$ cat config.mk
export PLATFORM = ihp-sg13g2
export DESIGN_NAME = shift_add_mult_ctrl
export DESIGN_NICKNAME = d
export VERILOG_FILES = /design/src/rtl/shift_add_mult_ctrl.sv
export SDC_FILE = /design/constraint.sdc
export NUM_CORES = 1
export LEC_CHECK = 0
export BUFFER_PORTS_ARGS = -buffer_cell sg13g2_buf_2
export CAP_MARGIN = 20
export CORE_MARGIN = 20
export CORE_UTILIZATION = 47
export DETAILED_ROUTE_END_ITERATION = 10
export MAX_ROUTING_LAYER = Metal4
export PLACE_DENSITY = 0.81
export SYNTH_ARGS = -nofsm -noshare
export SYNTH_HDL_FRONTEND = slang
export SYNTH_SLANG_ARGS = --single-unit
export TNS_END_PERCENT = 5
$ cat constraint.sdc
create_clock -name clk -period 0.8 [get_ports clk]
set_input_delay 0.16 -clock clk [delete_from_list [all_inputs] [get_ports clk]]
set_output_delay 0.16 -clock clk [all_outputs]
set_load 0.005 [all_outputs]
$ cat src/rtl/shift_add_mult_ctrl.sv
// shift_add_mult_ctrl
//   Sequential shift-and-add controller for an unsigned WIDTH x WIDTH multiply.
//   It borrows one external combinational 2*WIDTH-bit adder. The accumulator and
//   the shifted multiplicand are presented to the adder every cycle. On each RUN
//   step the adder sum is taken only when the current multiplier LSB is set.
//
//   Handshake:
//     - start is sampled in IDLE and in DONE, so operations can run back-to-back.
//     - busy is high for the whole of RUN.
//     - done pulses for one cycle when product becomes valid.
//
//   Optional build macro:
//     EARLY_EXIT_EN - finish as soon as the remaining multiplier bits are all
//                     zero. A multiplier of zero then takes a single step.
//                     When the macro is undefined, every operation takes exactly
//                     WIDTH steps.
module shift_add_mult_ctrl #(
    parameter int WIDTH = 4
) (
    input  logic               clk,
    input  logic               reset_n,
    input  logic               start,
    input  logic [WIDTH-1:0]   a,
    input  logic [WIDTH-1:0]   b,
    output logic [2*WIDTH-1:0] adder_in0,
    output logic [2*WIDTH-1:0] adder_in1,
    input  logic [2*WIDTH-1:0] adder_out,
    output logic               busy,
    output logic               done,
    output logic [2*WIDTH-1:0] product
);

    localparam int PW = 2 * WIDTH;
    localparam int CW = $clog2(WIDTH) + 1;
    localparam logic [CW-1:0] LAST_STEP = CW'(WIDTH - 1);

    typedef enum logic [1:0] {
        S_IDLE = 2'd0,
        S_RUN  = 2'd1,
        S_DONE = 2'd2
    } state_t;

    state_t            state;
    logic [PW-1:0]     acc;
    logic [PW-1:0]     mcand;
    logic [WIDTH-1:0]  mplier;
    logic [CW-1:0]     count;

    logic [PW-1:0]     acc_next;
    logic [WIDTH-1:0]  mplier_next;
    logic              finish;

    // The adder always sees the live accumulator and the shifted multiplicand.
    assign adder_in0 = acc;
    assign adder_in1 = mcand;

    // Value of one RUN step, and whether this step is the last one.
    always_comb begin
        acc_next    = mplier[0] ? adder_out : acc;
        mplier_next = mplier >> 1;
`ifdef EARLY_EXIT_EN
        finish      = (count == LAST_STEP) || (mplier_next == '0);
`else
        finish      = (count == LAST_STEP);
`endif
    end

    // Control FSM with its operand, accumulator and result registers.
    // All outputs are registered.
    always_ff @(posedge clk or negedge reset_n) begin
        if (!reset_n) begin
            state   <= S_IDLE;
            acc     <= '0;
            mcand   <= '0;
            mplier  <= '0;
            count   <= '0;
            product <= '0;
            busy    <= 1'b0;
            done    <= 1'b0;
        end else begin
            case (state)
                S_IDLE, S_DONE: begin
                    done <= 1'b0;
                    if (start) begin
                        mcand  <= {{WIDTH{1'b0}}, a};
                        mplier <= b;
                        acc    <= '0;
                        count  <= '0;
                        busy   <= 1'b1;
                        state  <= S_RUN;
                    end else begin
                        busy   <= 1'b0;
                        state  <= S_IDLE;
                    end
                end
                S_RUN: begin
                    acc    <= acc_next;
                    mcand  <= mcand << 1;
                    mplier <= mplier_next;
                    count  <= count + 1'b1;
                    if (finish) begin
                        product <= acc_next;
                        busy    <= 1'b0;
                        done    <= 1'b1;
                        state   <= S_DONE;
                    end
                end
                default: begin
                    busy  <= 1'b0;
                    done  <= 1'b0;
                    state <= S_IDLE;
                end
            endcase
        end
    end

endmodule

Word-level counts from Yosys, hierarchy flattened. Cells that the tools add are included.

Flip-flop bits (word level): 35. Input port bits: 19. Output and inout port bits: 26. Word-level logic and storage cells: 36.

$add $sub $neg: 1. Equality and inequality tests: 5. Mux-type cells: 17. Reductions and logical operators: 5.

Operator list (count): 8-bit case mux with 2 select lines (2); 8-bit two-way mux (3); 4-bit case mux with 2 select lines (1); 3-bit case mux with 2 select lines (1); 1-bit two-way mux (5); 4-bit two-way mux (1); 2-bit != test, second input constant (2); 2-bit case mux with 2 select lines (1); 2-bit AND reduction (2); 3-bit by 1-bit adder with 3-bit output, second input constant (1); 3-bit by 2-bit equality test with 1-bit output, second input constant (1); 3-bit two-way mux (1); 2-bit by 1-bit equality test with 1-bit output, second input constant (1); 2-bit equality test, second input constant (1); 2-bit logical NOT (1); 2-bit two-way mux (1); 1-bit case mux with 2 select lines (1); 2-bit nonzero test (1); 2-bit OR reduction (1).

Logic depth before layout (Yosys ltp). Gate-level depths: netlist of run 1.

Depth in word-level cells: 4. Depth in mapped cells: 6. Gate-level depth less buffers: 3.

Worst setup path before layout of run 1. Ideal clock, no wire load.

Kind: reg2reg. Start point: reg state[0]. End point: reg product[0]. Arrival: 0.708 ns. Data required time: 0.678 ns. Setup slack: -0.030 ns. Cell stages (with the launch flop): 5. Path buffers: 1. Period minus slack after synthesis: 0.830 ns. Cells stage by stage: dfrbpq_1 -> nand2b_2 -> nor3_2 -> buf_8 -> mux2_1.

Word-level cells in the longest chain between the ends: 2.

Ends and longest elaborated chain: start, declared (line 43) `state_t state;`; start signal, assigned (line 72) `state <= S_IDLE;`; start signal, assigned (line 90) `state <= S_RUN;`; start signal, assigned (line 93) `state <= S_IDLE;`; 2-bit by 1-bit equality test with 1-bit output (line 81) `case (state)`; 2-bit AND reduction (no line); end signal, assigned (line 102) `product <= acc_next;`; end, declared (line 30) `output logic [2*WIDTH-1:0] product`.

No other way between the ends. A chain may end at the register's enable or synchronous reset.

==> key figures, run 1 <==
Placement
  – Area after DPL: 3260 sq um
  – Buffers added on ports: 44
  – Pre-CTS WS: -0.0430 ns
  – Placed Cells: 193
  – Routability cong.: 0.658
  – Post-DP HPWL: 4280 um

Worst setup path
  – CP Class: reg -> reg
  – Critical path's slowest cell: dfrbpq_2
  – Worst setup EP type: flip-flop
  – Worst setup SP type: flip-flop
  – Crit path DAT: 0.94 ns
  – Max incr delay on CP: approximately 0.2 ns
  – Worst Path Max Fanout: 8
  – Required @ worst endpoint: around 0.91 ns
  – R2r setup slk: -0.03 ns
  – Worst R2R Path Depth: 4
  – Critical-path cell list: nand2b_2, nor3_2, buf_8, mux2_1

Yosys
  – Top FF cell, synth: dfrbpq_1
  – FF+latch count, synth: 33
  – Syn Area/Cell: a little over 20 sq um
  – Synth unique cells: 23
  – Post-Syn Area: 2710 sq um
  – Sequential area share after synthesis: 59.7%
  – Syn Nets: 150
  – Cell count after synthesis: 131
  – Syn. warnings: 1

STA
  – Final Cycle Share: 104%
  – Final Skew: slightly above 0.005 ns
  – Rel. slew slack: about nine tenths
  – Minimum clock period after layout: 0.829 ns
  – RSZ-0062 raised after global routing: yes
  – Slew @ Worst Pin: 0.225 ns
  – Endpoints failing setup: 11
  – Number of max-fanout violations in the final report: 0
  – Max frequency: 1210 MHz
  – Hold_ws: between 0.1 and 0.15 ns
  – Final Hold Fails: 0
  – Setup WS post-layout: -0.0287 ns
  – Final max-slew violation count: 0

Global routing
  – GRT Overall Usage: 8.33%
  – First-pass GRT wire length: about 8700 um
  – Vias in the first global route: roughly 1200
  – Initial antenna violation count: 0
  – Grt ovf: 0
  – Largest net degree at the start of global routing: 9

Finish
  – Fin cells: about 210
  – Multi-input gate area in the final layout: 936 sq um
  – Antenna cells: 0
  – Fin area: 3470 sq um
  – Final core utilization: 64.1%
  – Area Overhead vs Synth: 28.2%
  – Fillers: between 200 and 300
  – Layout cell share with drive strength beyond 1: between 30% and 40%
  – Nets: 226
  – Storage element area: 1620 sq um

Detailed routing
  – Post-Route WL: about 5600 um
  – Routed length per instance: between 20 and 30 um
  – Drt drc: 0
  – DR vias: 1197
  – Final antenna-violating net count: 0
  – First drt pass iteration count: 4
  – DR vias/cell: 5.65
  – DRT iter0 DRCs: 63

CTS
  – H-tree depth: 3
  – Maximum clock insertion buffer count: 2
  – # hold bufs at CTS: 0
  – Cts bufs inserted: 9
  – Worst-path clk slew: 0.04 ns
  – Root buffer cell: buf_4
  – Clock latency on the worst-skew pair: 0.23 ns
  – TritonCTS clock tree: done
  – Clk sinks: 33

Floorplan
  – Initial Utilization: 50.0%
  – # rows: 19
  – Die area: approximately 13000 sq um
  – Tap Count: 0
  – Die H: around 120 um
  – Top Ports: 45
  – Core footprint: between 5000 and 6000 sq um
  – Chip width: 116 um

Run
  – Max_cap viols: 0

Status
  – Status: finished, violations left
  – Failing checks: negative setup slack

Power and ir drop
  – PD cells: around 1900 nW/um^2
  – VDD IR max: 14800 uV
  – Leakage: 148 nW

Min path
  – HP Class: in -> reg
  – Hold Crit Depth: 3
-- cell type report --
type,count,area share [%]
timing repair buffer,71,19.6
sequential,33,46.7
multi-input combinational,80,27.0
clock inverter,7,1.10
inverter,12,1.88
clock buffer,9,3.76
-- power by group --
part	internal, mW	total, mW	switching [mW]
logic	1.25	2.20	0.950
clock network	0.438	0.868	0.430
registers	3.28	3.58	0.302
total	4.96	6.64	1.68
-- logic make-up after synthesis --
| logic type | share of synthesized area (%) |
|---|---|
| muxes | 10.7 |
| and+or+nand+nor | 14.5 |
| DFF | 59.7 |
| xor gates and xnor gates | 1.07 |
| AOI/OAI and AO/OA | 7.91 |
| buffers and inverters | 6.03 |
-- through the flow --
stage | setup TNS [ns] | power [mW]
after floorplan | 0 | 4.81
after global placement | 0 | 5.61
after detailed placement | -0.364 | 5.73
after CTS | -0.163 | 6.64
after global routing | -1.17 | 6.99
final | -0.228 | 6.64
-- repair_timing --
action / 4_1_cts / 5_1_grt
endpoints found under the hold margin: 0 / 0
setup buffers: 3 / 0
resized for setup: 4 / 5
setup endpoints to repair: 26 / 32
pin swaps: 2 / 3
-- layout by cell type, fill, tap and decap left out, drive strengths merged, types with 2 or more instances in the layout --
cell type	instances
and2	7
a21o	7
a221oi	3
nand3b	2
nand3	8
nor2b	2
nor3	7
mux2	16
inv	19
nand2	2
buf	80
nand2b	2
nor2	12
o21ai	9
dfrbpq	33
-- cell usage after synthesis (all sizes together), types with 3 or more instances --
| master | instances | share of area (%) |
|---|---|---|
| mux2 | 16 | 11 |
| o21ai | 9 | 3.0 |
| nand3 | 8 | 2.7 |
| dfrbpq | 33 | 60 |
| inv | 12 | 2.4 |
| and2 | 7 | 2.3 |
| nor3 | 7 | 2.6 |
| buf | 6 | 3.6 |
| a21o | 7 | 3.3 |
| a221oi | 3 | 1.6 |
| nor2 | 12 | 3.4 |
-- path summary, 6_finish.rpt --
| path | startpoint | end |
|---|---|---|
| max | done | product[4] |
| min | b[2] | mplier[2] |
| max reg2reg | done | product[4] |
| min reg2reg | adder_in0[2] | adder_in0[2] |
| max in group asynchronous | reset_n | adder_in0[2] |
| min in group asynchronous | reset_n | mplier[0] |
-- sequential cells by signal, indices dropped and copies added, names as in the netlist --
register   flops
adder_in0      8
adder_in1      8
count          3
done           1
mplier         4
product        8
state          1
-- critical path, delay by kind of cell, from the launching register on --
kind          cells  cell delay, ns
buf+inv           1            0.12
flops             1            0.20
mux               1            0.15
simple gates      2            0.24
-- routing by layer --
metal   GRT usage [%]  wire [um]  up-vias
Metal4              0         68        0
Metal5              -          0        -
Metal1              -          -      627
Metal3           7.58       1920       20
Metal2           17.7       3600      550
Note: power is estimated with default switching activity, not from simulation.
==> run 2: changes to the inputs <==
Settings changed: CORE_MARGIN 20 to not set.
==> run 2 against run 1 <==
  * Sequential cell count stayed put
  * Die area shrank 8.4%
  * Hold slack improved by 0.0056 ns
  * Routed wire length decreased by 7.4%
  * The run still ends with negative setup slack unresolved
  * Maximum frequency decreased by 2.0%
==> key figures, run 2 (synthesis results as in run 1) <==
Detailed routing
  – DR vias/cell: between 5 and 6
  – Routed wl Metal3: around 1800 um
  – Post-Route WL: ~5200 um
  – DRT iter0 DRCs: 59
  – DR vias: 1187
  – Drt drc: 0
  – Final antenna-violating net count: 0
  – Routed length per instance: 24.5 um
  – Metal2 Routed Length: between 3000 and 4000 um
  – First drt pass iteration count: 4
  – WL Metal4: 83 um

CTS
  – H-tree depth: 3
  – Worst-path clk slew: about 0.04 ns
  – Root buffer cell: buf_4
  – Clk sinks: 33
  – Maximum clock insertion buffer count: 2
  – TritonCTS clock tree: done
  – Cts bufs inserted: 9
  – Clock latency on the worst-skew pair: 0.22 ns

STA
  – Max frequency: 1180 MHz
  – RSZ-0062 raised after global routing: yes
  – Endpoints failing setup: 15
  – Final max-slew violation count: 0
  – Slew @ Worst Pin: 0.211 ns
  – Hold_ws: 0.118 ns
  – Final Skew: 0.00634 ns
  – Setup_tns: -0.270 ns
  – Rel. slew slack: roughly nine tenths
  – Minimum clock period after layout: around 0.85 ns
  – Setup WS post-layout: -0.0452 ns
  – Number of max-fanout violations in the final report: 0
  – Final Hold Fails: 0
  – Final Cycle Share: 106%

Finish
  – Fillers: 265
  – Commonest non-fill, non-tap cell in the layout: buf_2
  – Fin cells: 211
  – Antenna cells: 0
  – Nets: 225
  – Area Overhead vs Synth: 27.7%
  – Layout cell share with drive strength beyond 1: 36.0%
  – Most frequent cells in the layout: buf_2, dfrbpq_1, inv_1, mux2_1, buf_1

Placement
  – Placed Cells: between 150 and 200
  – Buffers added on ports: between 40 and 50
  – Routability cong.: 0.556
  – Post-DP HPWL: between 4000 and 5000 um

Floorplan
  – Chip width: between 100 and 150 um
  – # rows: 19
  – Die H: 111 um
  – Die area: 12300 sq um
  – Core footprint: 5410 sq um
  – Tap Count: 0
  – Top Ports: 45
  – Initial Utilization: roughly 50%

Power and ir drop
  – Seq pwr share: 54.3%
  – Switching Fraction: roughly a quarter
  – P_int: 4.94 mW
  – PD cells: 1900 nW/um^2
  – Pwr Total: 6.57 mW
  – Logic pwr share: 32.8%
  – Psw: roughly 1.6 mW
  – Leakage: 147 nW
  – VDD IR max: 6580 uV
  – Clock power frac: 12.9%

Worst setup path
  – Reg-to-Reg Start: done
  – Required @ worst endpoint: 0.90 ns
  – Worst setup SP type: flip-flop
  – Worst r2r dst: product[4]
  – Critical path's slowest cell: dfrbpq_2
  – Worst setup EP type: flip-flop
  – Worst Path Max Fanout: 8
  – Worst R2R Path Depth: 4
  – CP Class: reg -> reg
  – Critical-path cell list: nand2b_2, nor3_2, buf_8, mux2_1
  – R2r setup slk: -0.05 ns
  – Max incr delay on CP: ~0.19 ns
  – Crit path DAT: roughly 0.94 ns

Global routing
  – Largest net degree at the start of global routing: 9
  – Initial antenna violation count: 0
  – Vias in the first global route: 1255
  – Grt ovf: 0
  – First-pass GRT wire length: between 8000 and 9000 um
  – GRT Overall Usage: around 8.6%

Min path
  – Hold Path End: mplier[2]
  – Hold Path Origin: b[2]
  – Hold Crit Depth: 3
  – HP Class: in -> reg

Status
  – Status: finished, violations left
  – Failing checks: negative setup slack

Run
  – Max_cap viols: 0
run 2: cell count changes in the layout (fill, tap and decap cells not counted):
cell	delta
buf_1	-1
buf_2	+1
nand2_1	-1
nand2b_1	+1
buf_4	-1
nand2_2	+1
nand2b_2	-1
run 2: per-stage QoR:
stage               setup slack, ns  util [%]  area [sq um]
CTS                         -0.0502      63.4          3430
floorplan                   0.00865         -          2710
global placement            -0.0269      59.8          3240
detailed placement          -0.0537      59.8          3240
finish                      -0.0452      63.9          3460
global route                -0.0995      63.9          3460
run 2: power groups by stage:
stage                     Clock (mW)  Sequential, mW  Combinational (mW)
after floorplan                    0            3.55                1.25
after global placement             0            3.56                1.99
after detailed placement           0            3.59                2.07
after CTS                      0.861            3.57                2.11
after global routing           0.954            3.63                2.38
final                          0.847            3.57                2.16
run 2: worst max path at each step:
stage                   end  startpoint  cells past startpoint
2_1_floorplan    product[0]        done                      4
3_3_place_gp   adder_in0[1]    state[0]                      5
3_5_place_dp     product[4]    count[1]                      4
4_1_cts          product[4]        done                      4
5_1_grt        adder_in0[0]    state[0]                      4
6_report         product[4]        done                      4
run 2: metal layers:
layer | GRT usage, % | vias to the layer above | share of wire (%)
Metal4 | 0 | 0 | 1.6
Metal2 | 18.6 | 537 | 64
Metal1 | - | 629 | -
Metal3 | 7.54 | 21 | 34
Metal5 | - | - | 0
run 2: critical path: cells and delay by family (launching register included):
kind                   cells  cell delay, ns
AND/OR/NAND/NOR            2            0.24
buffers and inverters      1            0.13
multiplexers               1            0.17
flip-flops                 1            0.19
run 2: cell type report:
class | instances | area, sq um | share of cell area (%)
clock buffer | 9 | 131 | 3.78
clock inverter | 7 | 38.1 | 1.10
sequential | 33 | 1620 | 46.9
inverter | 12 | 65.3 | 1.89
timing repair buffer | 70 | 668 | 19.3
multi-input combinational | 80 | 934 | 27.0
run 2: repair_timing:
| action | in CTS | in global routing |
|---|---|---|
| resized for setup | 3 | 7 |
| hold buffers | 0 | 0 |
| setup endpoints to repair | 23 | 30 |
| endpoints found under the hold margin | 0 | 0 |
| pin swaps | 1 | 2 |
| setup buffers | 3 | 0 |
